`config.mk`:
```
export PLATFORM = ihp-sg13g2
export DESIGN_NAME = alu_result_display_scan
export DESIGN_NICKNAME = d
export VERILOG_FILES = /design/src/rtl/alu_result_display_scan.sv
export SDC_FILE = /design/constraint.sdc
export NUM_CORES = 1
export LEC_CHECK = 0
export ABC_AREA = 1
export BUFFER_PORTS_ARGS = -buffer_cell sg13g2_buf_2
export CORE_ASPECT_RATIO = 1.4
export CORE_MARGIN = 20
export CORE_UTILIZATION = 30
export DETAILED_ROUTE_END_ITERATION = 12
export SLEW_MARGIN = 30
export SYNTH_ARGS = -nofsm -noshare
export SYNTH_HDL_FRONTEND = slang
export SYNTH_SLANG_ARGS = --single-unit
```
`constraint.sdc`:
```
create_clock -name clk -period 1 [get_ports clk]
set_input_delay 0.1 -clock clk [delete_from_list [all_inputs] [get_ports clk]]
set_output_delay 0.1 -clock clk [all_outputs]
set_load 0.02 [all_outputs]
```
`src/rtl/alu_result_display_scan.sv`:
```
// Purpose: converts an accepted ALU result byte to BCD and scans it onto a 4-digit active-low 7-segment display (hex option: ALU_DISP_HEX_EN).
// Latency: load accepted at edge N -> bcd_o updated and bcd_valid_o pulsed after edge N+9; display follows bcd_o immediately.
// Backpressure: ready_o low while a conversion is in flight; loads seen while not ready are dropped, not queued.
module alu_result_display_scan #(
    parameter int REFRESH_DIV = 1024
) (
    input  logic        clk,
    input  logic        rst,
    input  logic [7:0]  value_i,
    input  logic        load_i,
`ifdef ALU_DISP_HEX_EN
    input  logic        hex_mode_i,
`endif
    output logic        ready_o,
    output logic [11:0] bcd_o,
    output logic        bcd_valid_o,
    output logic [6:0]  seg_o,
    output logic [3:0]  an_o,
    output logic        dp_o
);

    localparam int CNT_W = $clog2(REFRESH_DIV);

    typedef enum logic [1:0] {
        IDLE   = 2'd0,
        SHIFT  = 2'd1,
        COMMIT = 2'd2
    } state_t;

    state_t       state_q;
    state_t       state_d;
    logic         accept;

    logic [7:0]   op_q;
    logic [11:0]  scr_q;
    logic [11:0]  scr_adj;
    logic [2:0]   bit_q;
    logic [11:0]  bcd_q;
    logic         vld_q;

    logic [CNT_W-1:0] cnt_q;
    logic [1:0]       idx_q;

    logic [3:0]   ones;
    logic [3:0]   tens;
    logic [3:0]   hund;

`ifdef ALU_DISP_HEX_EN
    logic [7:0]   raw_q;
    logic         hexm_q;
    logic [7:0]   disp_raw_q;
    logic         disp_hex_q;
`endif

    // Active-low segment pattern {g,f,e,d,c,b,a} for one nibble.
    function automatic logic [6:0] seg_code(input logic [3:0] n);
        logic [6:0] s;
        case (n)
            4'h0: s = 7'h40;
            4'h1: s = 7'h79;
            4'h2: s = 7'h24;
            4'h3: s = 7'h30;
            4'h4: s = 7'h19;
            4'h5: s = 7'h12;
            4'h6: s = 7'h02;
            4'h7: s = 7'h78;
            4'h8: s = 7'h00;
            4'h9: s = 7'h10;
            4'hA: s = 7'h08;
            4'hB: s = 7'h03;
            4'hC: s = 7'h46;
            4'hD: s = 7'h21;
            4'hE: s = 7'h06;
            default: s = 7'h0E;
        endcase
        return s;
    endfunction

    // Double-dabble correction: any BCD nibble >= 5 gets +3 before the shift.
    function automatic logic [11:0] dabble_adj(input logic [11:0] s);
        logic [11:0] r;
        r = s;
        for (int i = 0; i < 3; i++) begin
            if (s[i*4 +: 4] >= 4'd5) begin
                r[i*4 +: 4] = s[i*4 +: 4] + 4'd3;
            end
        end
        return r;
    endfunction

    assign scr_adj = dabble_adj(scr_q);
    assign accept  = ready_o & load_i;

    // Conversion FSM state register.
    always_ff @(posedge clk) begin
        if (rst) begin
            state_q <= IDLE;
        end else begin
            state_q <= state_d;
        end
    end

    // Next state and handshake: only IDLE accepts, SHIFT runs 8 edges, COMMIT is one edge.
    always_comb begin
        state_d = state_q;
        ready_o = 1'b0;
        case (state_q)
            IDLE: begin
                ready_o = 1'b1;
                if (load_i) begin
                    state_d = SHIFT;
                end
            end
            SHIFT: begin
                if (bit_q == 3'd7) begin
                    state_d = COMMIT;
                end
            end
            COMMIT: state_d = IDLE;
            default: state_d = IDLE;
        endcase
    end

    // Datapath: capture operand, shift-add-3 through the scratch, publish on COMMIT.
    always_ff @(posedge clk) begin
        if (rst) begin
            op_q  <= '0;
            scr_q <= '0;
            bit_q <= '0;
            bcd_q <= '0;
            vld_q <= 1'b0;
`ifdef ALU_DISP_HEX_EN
            raw_q      <= '0;
            hexm_q     <= 1'b0;
            disp_raw_q <= '0;
            disp_hex_q <= 1'b0;
`endif
        end else begin
            vld_q <= 1'b0;
            case (state_q)
                IDLE: begin
                    if (accept) begin
                        op_q  <= value_i;
                        scr_q <= '0;
                        bit_q <= '0;
`ifdef ALU_DISP_HEX_EN
                        raw_q  <= value_i;
                        hexm_q <= hex_mode_i;
`endif
                    end
                end
                SHIFT: begin
                    {scr_q, op_q} <= {scr_adj, op_q} << 1;
                    bit_q         <= bit_q + 3'd1;
                end
                COMMIT: begin
                    bcd_q <= scr_q;
                    vld_q <= 1'b1;
`ifdef ALU_DISP_HEX_EN
                    disp_raw_q <= raw_q;
                    disp_hex_q <= hexm_q;
`endif
                end
                default: ;
            endcase
        end
    end

    // Refresh prescaler: each digit slot is held for REFRESH_DIV cycles.
    always_ff @(posedge clk) begin
        if (rst) begin
            cnt_q <= '0;
            idx_q <= '0;
        end else if (cnt_q == CNT_W'(REFRESH_DIV - 1)) begin
            cnt_q <= '0;
            idx_q <= idx_q + 2'd1;
        end else begin
            cnt_q <= cnt_q + CNT_W'(1);
        end
    end

    assign ones = bcd_q[3:0];
    assign tens = bcd_q[7:4];
    assign hund = bcd_q[11:8];

    // Digit decode from committed value only; slot 3 is a dummy slot to keep 1/4 duty.
    always_comb begin
        an_o  = 4'b1111;
        seg_o = 7'h7F;
        case (idx_q)
            2'd0: begin
                an_o  = 4'b1110;
                seg_o = seg_code(ones);
            end
            2'd1: begin
                if ((hund != 4'd0) || (tens != 4'd0)) begin
                    an_o  = 4'b1101;
                    seg_o = seg_code(tens);
                end
            end
            2'd2: begin
                if (hund != 4'd0) begin
                    an_o  = 4'b1011;
                    seg_o = seg_code(hund);
                end
            end
            default: ;
        endcase
`ifdef ALU_DISP_HEX_EN
        if (disp_hex_q) begin
            an_o  = 4'b1111;
            seg_o = 7'h7F;
            case (idx_q)
                2'd0: begin
                    an_o  = 4'b1110;
                    seg_o = seg_code(disp_raw_q[3:0]);
                end
                2'd1: begin
                    an_o  = 4'b1101;
                    seg_o = seg_code(disp_raw_q[7:4]);
                end
                default: ;
            endcase
        end
`endif
    end

    assign bcd_o       = bcd_q;
    assign bcd_valid_o = vld_q;
    assign dp_o        = 1'b1;

endmodule
```
==> metrics.md, run 1 <==
| Metric | Value |
|---|---|
| Final ANT Viol Nets | 0 |
| Layout cell share with drive strength beyond 1 | around 30% |
| Global-route wire length before repair | around 21000 um |
| Highest cell delay on the worst timing path | 190 ps |
| Pin count of the biggest net entering global routing | 17 |
| Min-Delay Path Class | primary input to register |
| Number of global-route vias before repair | around 3400 |
| Post-DP HPWL | ~10000 um |
| ANT cells | 0 |
| Synthesis-to-layout area growth | 49.0% |
| Fmax | ~760 MHz |
| Die Height | 213 um |
| CTS tree | built |
| Pins over their fanout limit | 1 |
| Final nets | a little under 700 |
| MaxCap Viol Count | 0 |
| WS Path Type | register to output port |
| GR Overflow Total | 0 |
| Drt first pass iters | 4 |
| CP Launch Type | register |
| Total Wirelength | between 10000 and 15000 um |
| Crit path max fanout | 8 |
| CTS Buffer Depth | 2 |
| Worst path bufs/invs | 3 |
| Fin. Hold Viols | 0 |
| Clock latency on the worst-skew pair | just under 300 ps |
| Synth Cell Area | between 6000 and 7000 um2 |
| PortBufs | 34 |
| Mapped Cells | 421 |
| Crit-path cells | inv_2 > nand4_1 > nor4_2 > buf_8 > o21ai_1 > o21ai_1 > buf_2 |
| Sequential fraction of the synthesis area | approximately 54% |
| Delay-heaviest family, CP | simple AND/OR/NAND/NOR gates |
| Starting Density | 30.7% |
| Clock Tree Root | buf_8 |
| Commonest non-fill, non-tap cell in the layout | buf_1 |
| Die span in x | 164 um |
| GRT Total Usage | approximately 5.3% |
| Measured slew at the worst slew-check pin | about 200 ps |
| Lkg Pwr | slightly below 800 nW |
| Row count | 45 |
| Die ar. | 34900 um2 |
| Average via count per standard cell | 5.13 |
| Final std cells w/o fill | 684 |
| Period minus WS final | roughly 1300 ps |
| Final Cell Area | 9590 um2 |
| # H-tree levels | 4 |
| Worst vdd ir | roughly 0.019 V |
| CP max stage cell | dfrbpq_2 |
| Most frequent cells in the layout | buf_1 (97), tiehi (73), dfrbpq_1 (64) |
| Status | complete, but fails checks |
| Violated checks | fanout limit, setup timing |
| Metal3 wire length | around 4800 um |
| CTS sink count | between 70 and 80 |
| # setup viols final | 42 |
| WP data required | approximately 900 ps |
| Number of top-level pins | 37 |
| Post-synthesis cell type count | 30 |
| Setup TNS | -6500 ps |
| Yosys reg bits | 71 |
| Initial antenna violation count | 0 |
| Slew headroom | 91.9% |
| Clock skew | 11.0 ps |
| CTS Buf Count | 17 |
| Setup slack after layout | -320 ps |
| Filler cells | between 1000 and 1500 |
| Dpl cells | between 600 and 700 |
| Core area | around 21000 um2 |
| Syn Area/Cell | ~15 um2 |
| Cell mode on critical path | o21ai_1 |
| Count of final max-slew check failures | 0 |
| # DRC | 0 |
| Metal2 wire length | 8120 um |
| Crit path DAT | about 1200 ps |
| DP Area | around 8000 um2 |
| Pwr/cell area | approximately 800 nW/um2 |
| Pre-CTS WS | -160 ps |
| Routability Congestion | around 0.5 |
| DR iter-0 viols | 184 |
| Well tap count | 0 |
| WL Metal4 | about 500 um |
| Worst setup EP type | output port |
| Synth warn | 1 |
| Clock slew at reported path FFs | 30 ps |
| Period utilization | 132% |
| Routed wire length per instance | a little under 20 um |
| Via count | between 3000 and 4000 |
| Unrepaired setup endpoints after global routing | true |
## worst register-to-register path: cells and delay by family, from the launching register on
| kind | cells | stage delay (ps) |
|---|---|---|
| buffers and inverters | 4 | 360 |
| AND/OR/NAND/NOR | 4 | 300 |
| AO/OA/AOI/OAI | 2 | 210 |
| flip-flops | 1 | 200 |
## metal layers
metal   part of all wire [%]  global-route usage, %
Metal2                    61                   15.2
Metal3                    36                   6.96
Metal4                   3.7                 0.0779
Metal5                 0.015                      0
## final timing paths
check                               start                    end  slack, ps  depth (start not counted)
setup / recovery   bcd_o[10]$_SDFFE_PP0P_               seg_o[6]       -320                          7
hold / removal                     load_i   op_q[0]$_SDFFE_PP0P_         20                          3
setup reg to reg  state_q[1]$_SDFFE_PP0P_               register       -200                         10
hold reg to reg     scr_q[6]$_SDFFE_PP0P_  scr_q[6]$_SDFFE_PP0P_        290                          2
## layout make-up
| class | instances | area, um2 | share of cell area, % |
|---|---|---|---|
| sequential | 71 | 3490 | 36.4 |
| multi-input combinational | 287 | 2790 | 29.1 |
| clock buffer | 23 | 793 | 8.27 |
| inverter | 53 | 337 | 3.52 |
| tie | 73 | 530 | 5.53 |
| clock inverter | 9 | 49.0 | 0.511 |
| timing repair buffer | 168 | 1600 | 16.7 |
## where the power goes
part           switching (W)  internal (W)
sequential         0.0000189       0.00389
combinational       0.000143     0.0000985
clock                0.00101       0.00248
## through the flow
| step | total power [W] | hold slack [ps] | utilization, % |
|---|---|---|---|
| after floorplan | 0.00406 | 218 | - |
| after global placement | 0.00412 | 283 | 38.0 |
| after detailed placement | 0.00413 | 286 | 38.0 |
| after CTS | 0.00767 | 12.4 | 43.8 |
| after global routing | 0.00787 | 6.19 | 45.7 |
| final | 0.00764 | 21.2 | 45.7 |
## timing repair
| item | CTS | global route |
|---|---|---|
| pin swaps | 30 | 21 |
| hold endpoints to repair | 1 | 0 |
| resized for setup | 51 | 55 |
| endpoints found under the setup margin | 51 | 65 |
| setup buffers | 25 | 22 |
| hold buffers | 1 | 0 |
## cell usage after synthesis (all sizes together)
| cell type | count | area (um2) |
|---|---|---|
| a221oi | 1 | 14.5 |
| mux2 | 1 | 18.1 |
| o21ai | 60 | 544 |
| nor3 | 6 | 68.9 |
| a21oi | 35 | 339 |
| nor2b | 12 | 120 |
| nand2 | 61 | 457 |
| inv | 53 | 305 |
| nand4 | 2 | 21.8 |
| xor2 | 2 | 29.0 |
| nor4 | 1 | 21.8 |
| nand2b | 8 | 72.6 |
| dfrbpq | 71 | 3480 |
| nor2 | 52 | 392 |
| buf | 9 | 83.5 |
| and2 | 1 | 9.07 |
| or2 | 1 | 9.07 |
| a22oi | 6 | 65.1 |
| xnor2 | 3 | 43.5 |
| nand3 | 31 | 281 |
| tiehi | 1 | 7.26 |
| a21o | 4 | 50.8 |
## kinds of logic (layout without fill, tap and decap cells)
| family | Yosys count | in the layout | share of synthesized area (%) |
|---|---|---|---|
| AO/OA/AOI/OAI | 106 | 106 | 15.8 |
| XOR/XNOR | 5 | 5 | 1.13 |
| buffers and inverters | 62 | 253 | 6.04 |
| flip-flops | 71 | 71 | 54.1 |
| multiplexers | 1 | 1 | 0.282 |
| other | 1 | 73 | 0.113 |
| AND/OR/NAND/NOR | 175 | 175 | 22.6 |
Power figures use the tool's default switching activity.
==> run 2: changes to the inputs <==
--- a/config.mk
+++ b/config.mk
@@ -11,6 +11,7 @@
 export CORE_MARGIN = 20
 export CORE_UTILIZATION = 30
 export DETAILED_ROUTE_END_ITERATION = 12
+export REMOVE_ABC_BUFFERS = 1
 export SLEW_MARGIN = 30
 export SYNTH_ARGS = -nofsm -noshare
 export SYNTH_HDL_FRONTEND = slang
==> metrics.md, run 2 (synthesized netlist as in run 1, its figures left out) <==
| Metric | Value |
|---|---|
| Drt first pass iters | 4 (unchanged) |
| Total Wirelength | 13600 um (was 13400 um) |
| WS Path Type | register to output port (unchanged) |
| Routability Congestion | 0.481 (was 0.492) |
| Initial antenna violation count | 0 (unchanged) |
| Origin of the critical flop-to-flop path | state_q[1]$_SDFFE_PP0P_ (unchanged) |
| Die ar. | 34900 um2 (unchanged) |
| Worst setup EP type | output port (unchanged) |
| Clock slew at reported path FFs | 30 ps (about the same) |
| CTS Buffer Depth | 2 (unchanged) |
| Measured slew at the worst slew-check pin | 170 ps (was 203 ps) |
| WL Metal4 | 633 um (was 499 um) |
| Layout cell share with drive strength beyond 1 | 28.2% (was 29.5%) |
| Crit path max fanout | 8 (unchanged) |
| Hold_sp | load_i (unchanged) |
| Period utilization | 133% (was 132%) |
| Min-Delay Path Class | primary input to register (unchanged) |
| Clock skew | 6.99 ps (was 11.0 ps) |
| Commonest non-fill, non-tap cell in the layout | buf_1 (unchanged) |
| Die span in x | 164 um (unchanged) |
| Pwr/cell area | 796 nW/um2 (was 797 nW/um2) |
| Pins over their fanout limit | 1 (unchanged) |
| Synthesis-to-layout area growth | 47.5% (was 49.0%) |
| Most frequent cells in the layout | buf_1 (90), tiehi (73), dfrbpq_1 (66) (was buf_1 (97), tiehi (73), dfrbpq_1 (64)) |
| Clock Tree Root | buf_8 (unchanged) |
| CTS tree | built (unchanged) |
| Period minus WS final | 1330 ps (was 1320 ps) |
| Crit path DAT | 1230 ps (was 1220 ps) |
| Clock latency on the worst-skew pair | 290 ps (about the same) |
| Highest cell delay on the worst timing path | 180 ps (was 190 ps) |
| WP data required | 900 ps (about the same) |
| Setup crit start | bcd_o[9]$_SDFFE_PP0P_ (was bcd_o[10]$_SDFFE_PP0P_) |
| MaxCap Viol Count | 0 (unchanged) |
| Metal3 wire length | 4850 um (was 4800 um) |
| Count of final max-slew check failures | 0 (unchanged) |
| Die Height | 213 um (unchanged) |
| CTS sink count | 71 (unchanged) |
| GRT Total Usage | 5.19% (was 5.32%) |
| Unrepaired setup endpoints after global routing | true (unchanged) |
| Final nets | 674 (was 682) |
| Core area | 21000 um2 (unchanged) |
| GR Overflow Total | 0 (unchanged) |
| Fmax | 754 MHz (was 758 MHz) |
| Starting Density | 30.7% (unchanged) |
| Metal2 wire length | 8100 um (was 8120 um) |
| Worst reg2reg setup slack | -210 ps (was -200 ps) |
| Power Total | 0.00755 W (was 0.00764 W) |
| Slew headroom | 93.2% (was 91.9%) |
| Worst path bufs/invs | 4 (was 3) |
| Via count | 3516 (was 3508) |
| Filler cells | 1254 (was 1273) |
| CP Launch Type | register (unchanged) |
| Setup TNS | -6860 ps (was -6500 ps) |
| R2R cell count | 10 (unchanged) |
| # H-tree levels | 4 (unchanged) |
| Violated checks | fanout limit, setup timing (unchanged) |
| Post-DP HPWL | 9980 um (was 9990 um) |
| DR iter-0 viols | 138 (was 184) |
| Number of global-route vias before repair | 3238 (was 3384) |
| # setup viols final | 42 (unchanged) |
| CP max stage cell | dfrbpq_1 (was dfrbpq_2) |
| Cell mode on critical path | buf_2 (was o21ai_1) |
| Global-route wire length before repair | 20200 um (was 20700 um) |
| Lkg Pwr | 783 nW (was 773 nW) |
| ANT cells | 0 (unchanged) |
| Delay-heaviest family, CP | buffers and inverters (was simple AND/OR/NAND/NOR gates) |
| Hold path depth | 3 (unchanged) |
| Setup slack after layout | -326 ps (was -320 ps) |
| Number of top-level pins | 37 (unchanged) |
| Worst vdd ir | 0.0248 V (was 0.0189 V) |
| Pin count of the biggest net entering global routing | 17 (unchanged) |
| Fin. Hold Viols | 0 (unchanged) |
| Row count | 45 (unchanged) |
| Multi-input gate area | 2790 um2 (unchanged) |
| Routed wire length per instance | 20.3 um (was 19.6 um) |
| Hold EP | op_q[0]$_SDFFE_PP0P_ (unchanged) |
| Status | complete, but fails checks (unchanged) |
| CTS Buf Count | 17 (unchanged) |
| Crit-path cells | inv_2 > nand4_1 > buf_1 > buf_2 > nand2_2 > nor2_1 > o21ai_1 > buf_2 (was inv_2 > nand4_1 > nor4_2 > buf_8 > o21ai_1 > o21ai_1 > buf_2) |
| Well tap count | 0 (unchanged) |
| Average via count per standard cell | 5.25 (was 5.13) |
| # DRC | 0 (unchanged) |
| Reg area | 3490 um2 (about the same) |
| Final ANT Viol Nets | 0 (unchanged) |
| Top routing layer in use | Metal4 (was Metal5) |
| PortBufs | 34 (unchanged) |
==> run 2: changes by cell type in the layout (fill, tap and decap cells not counted), sizes merged <==
| cell | delta |
|---|---|
| buf | -14 |
==> run 2: what timing repair did <==
item                                    4_1_cts  5_1_grt
gates resized for setup                      44       69
endpoints found under the hold margin         1        0
endpoints found under the setup margin       51       68
setup buffers                                19       25
pin swaps                                    27       35
hold buffers                                  1        0
==> run 2: power by group <==
part / internal (W) / switching, W / total [W]
Sequential: 0.00389 / 0.0000182 / 0.00391
Clock: 0.00242 / 0.000989 / 0.00341
Combinational: 0.0000989 / 0.000141 / 0.000240
Total: 0.00640 / 0.00115 / 0.00755
==> run 2: worst max path at each step <==
stage | endpoint | slack [ps] | cells after the start
3_3_place_gp | register | -130 | 10
4_1_cts | seg_o[3] | -380 | 7
2_1_floorplan | register | -160 | 10
3_5_place_dp | register | -190 | 11
5_1_grt | seg_o[2] | -420 | 7
6_report | seg_o[2] | -330 | 8
==> run 2: layout make-up <==
class	instances	share of cell area, %
Tie cell	73	5.59
Clock inverter	9	0.516
Inverter	53	3.60
Sequential cell	71	36.8
Timing Repair Buffer	160	16.3
Multi-Input combinational cell	287	29.4
Clock buffer	17	7.90
==> run 2: routing by layer <==
metal,GRT usage (%),up-vias
Metal1,-,1865
Metal2,14.9,1546
Metal3,6.72,105
Metal4,0.0649,0
Metal5,0,-
==> run 2: through the flow <==
stage               instance area (um2)  utilization, %  cells  setup WS, ps  hold WS (ps)
floorplan                          6870               -    484          -157           153
global placement                   7950            37.9    608          -130           284
detailed placement                 7950            37.9    608          -190           284
CTS                                9030            43.1    651          -379          7.90
global route                       9490            45.2    670          -420          16.5
finish                             9490            45.2    670          -326          20.9
==> run 2: worst reg2reg max path: stages, from the launching register on <==
cell and delay [ps]:
dfrbpq_2 200, buf_2 80, nand2_2 60, buf_8 90, buf_8 80, nand2_2 30, nand3_1 150, buf_1 130
nor3_2 130, o21ai_1 90, o21ai_1 40
==> run 3: changes to the inputs <==
==> constraint.sdc (replaced) <==
create_clock -name clk -period 1 [get_ports clk]
set_input_delay 0.2 -clock clk [delete_from_list [all_inputs] [get_ports clk]]
set_output_delay 0.2 -clock clk [all_outputs]
set_load 0.02 [all_outputs]
==> metrics.md, run 3 (synthesized netlist as in run 1, its figures left out) <==
| Metric | Value |
|---|---|
| Status | complete, but fails checks (unchanged) |
| Violated checks | fanout limit, setup timing (unchanged) |
| Layout cell share with drive strength beyond 1 | 31.3% (was 28.2%) |
| Number of top-level pins | 37 (unchanged) |
| Fin. Hold Viols | 0 (unchanged) |
| Min-Delay Path Class | primary input to register (unchanged) |
| Clock skew | 20.8 ps (was 6.99 ps) |
| Clock latency on the worst-skew pair | 300 ps (was 290 ps) |
| Well tap count | 0 (unchanged) |
| CTS tree | built (unchanged) |
| Measured slew at the worst slew-check pin | 223 ps (was 170 ps) |
| PortBufs | 34 (unchanged) |
| DP Area | 7950 um2 (about the same) |
| Final Cell Area | 9660 um2 (was 9490 um2) |
| # setup viols final | 41 (was 42) |
| Commonest non-fill, non-tap cell in the layout | buf_1 (unchanged) |
| Post-CTS Hold Fix Bufs | 0 (was 1) |
| Highest cell delay on the worst timing path | 180 ps (about the same) |
| Worst path bufs/invs | 3 (was 4) |
| Final hold slack | 92.3 ps (was 20.9 ps) |
| Pins over their fanout limit | 1 (unchanged) |
| Drt first pass iters | 4 (unchanged) |
| Initial antenna violation count | 0 (unchanged) |
| Crit path DAT | 1270 ps (was 1230 ps) |
| WS Path Type | register to output port (unchanged) |
| Finished Core Util | 46.0% (was 45.2%) |
| Setup TNS | -7630 ps (was -6860 ps) |
| Sw Ratio | 15.2% (about the same) |
| Pin count of the biggest net entering global routing | 17 (unchanged) |
| Power Total | 0.00758 W (was 0.00755 W) |
| Final ANT Viol Nets | 0 (unchanged) |
| Most frequent cells in the layout | buf_1 (84), tiehi (73), dfrbpq_1 (65) (was buf_1 (90), tiehi (73), dfrbpq_1 (66)) |
| CP Launch Type | register (unchanged) |
| Int Power | 0.00643 W (was 0.00640 W) |
| Routability Congestion | 0.481 (about the same) |
| Period minus WS final | 1470 ps (was 1330 ps) |
| Die Height | 213 um (unchanged) |
| CP max stage cell | dfrbpq_1 (unchanged) |
| Average via count per standard cell | 5.18 (was 5.25) |
| Crit path max fanout | 8 (unchanged) |
| GR Overflow Total | 0 (unchanged) |
| Period utilization | 147% (was 133%) |
| Worst vdd ir | 0.0291 V (was 0.0248 V) |
| Number of global-route vias before repair | 3409 (was 3238) |
| Total Wirelength | 13700 um (was 13600 um) |
| Psw | 0.00116 W (was 0.00115 W) |
| Clock Power Share | 44.9% (was 45.1%) |
| Routed wire length per instance | 20.2 um (was 20.3 um) |
| Lkg Pwr | 773 nW (was 783 nW) |
| Fmax | 679 MHz (was 754 MHz) |
| ANT cells | 0 (unchanged) |
| Die ar. | 34900 um2 (unchanged) |
| Unrepaired setup endpoints after global routing | true (unchanged) |
| WP data required | 800 ps (was 900 ps) |
| Delay-heaviest family, CP | buffers and inverters (unchanged) |
| Die span in x | 164 um (unchanged) |
| # DRC | 0 (unchanged) |
| CTS Buf Count | 17 (unchanged) |
| GRT Total Usage | 5.42% (was 5.19%) |
| Via count | 3507 (was 3516) |
| Clock Tree Root | buf_8 (unchanged) |
| CTS Buffer Depth | 2 (unchanged) |
| Crit-path cells | inv_2 > nand4_1 > nor4_2 > buf_2 > o21ai_1 > o21ai_1 > buf_2 (was inv_2 > nand4_1 > buf_1 > buf_2 > nand2_2 > nor2_1 > o21ai_1 > buf_2) |
| MaxCap Viol Count | 0 (unchanged) |
| CTS sink count | 71 (unchanged) |
| Combinational power share | 3.6% (was 3.2%) |
| Slew headroom | 91.1% (was 93.2%) |
| Clock slew at reported path FFs | 30 ps (about the same) |
| DR iter-0 viols | 204 (was 138) |
| Global-route wire length before repair | 21300 um (was 20200 um) |
| Reg power frac | 51.5% (was 51.7%) |
| Core area | 21000 um2 (unchanged) |
| # H-tree levels | 4 (unchanged) |
| Worst setup EP type | output port (unchanged) |
| Final nets | 681 (was 674) |
| Starting Density | 30.7% (unchanged) |
| Setup slack after layout | -474 ps (was -326 ps) |
| Row count | 45 (unchanged) |
| Synthesis-to-layout area growth | 50.2% (was 47.5%) |
| Post-DP HPWL | 9960 um (was 9980 um) |
| Pwr/cell area | 785 nW/um2 (was 796 nW/um2) |
| Count of final max-slew check failures | 0 (unchanged) |
-- run 3: cell types whose count changed in the layout (fill, tap and decap cells not counted), sizes merged --
cell	change
buf	+8
dlygate4sd3	-1
-- run 3: per-layer routing --
layer	track usage [%]	routed length, um	share of wire (%)
Metal3	6.92	4730	35
Metal2	15.5	8270	61
Metal4	0.234	659	4.8
Metal5	0	0	0
-- run 3: final timing paths --
path,start,endpoint,slack (ps),cells after the start
setup / recovery,bcd_o[9]$_SDFFE_PP0P_,seg_o[6],-470,7
hold / removal,value_i[0],op_q[0]$_SDFFE_PP0P_,90,3
setup reg to reg,state_q[1]$_SDFFE_PP0P_,register,-210,10
hold reg to reg,scr_q[6]$_SDFFE_PP0P_,scr_q[6]$_SDFFE_PP0P_,290,2
-- run 3: through the flow --
stage / std cells / worst slack, ps
3_3_place_gp: 609 / -213
6_report: 677 / -474
4_1_cts: 665 / -549
2_1_floorplan: 484 / -157
3_5_place_dp: 609 / -250
5_1_grt: 677 / -613
-- run 3: power by group through the flow --
stage | registers [W] | logic (W) | clock network [W]
after floorplan | 0.00393 | 0.000113 | 0
after global placement | 0.00393 | 0.000198 | 0
after detailed placement | 0.00394 | 0.000203 | 0
after CTS | 0.00390 | 0.000229 | 0.00346
after global routing | 0.00391 | 0.000303 | 0.00359
final | 0.00391 | 0.000273 | 0.00340
-- run 3: layout make-up --
type	count	area, um2
tie cells	73	530
flip-flops and latches	71	3490
fillers	1259	11300
repair buffers	167	1680
clock inverters	9	49.0
inverters	53	339
multi-input cells	287	2830
clock buffers	17	749
-- run 3: worst min-delay path, stage by stage --
cell and delay, ps:
buf_2 60, nand3_1 40, a21oi_1 60
-- run 3: what timing repair did --
item	4_1_cts	5_1_grt
setup buffers	32	19
resized for setup	69	65
endpoints found under the setup margin	47	70
pin swaps	31	36
cloned	0	0
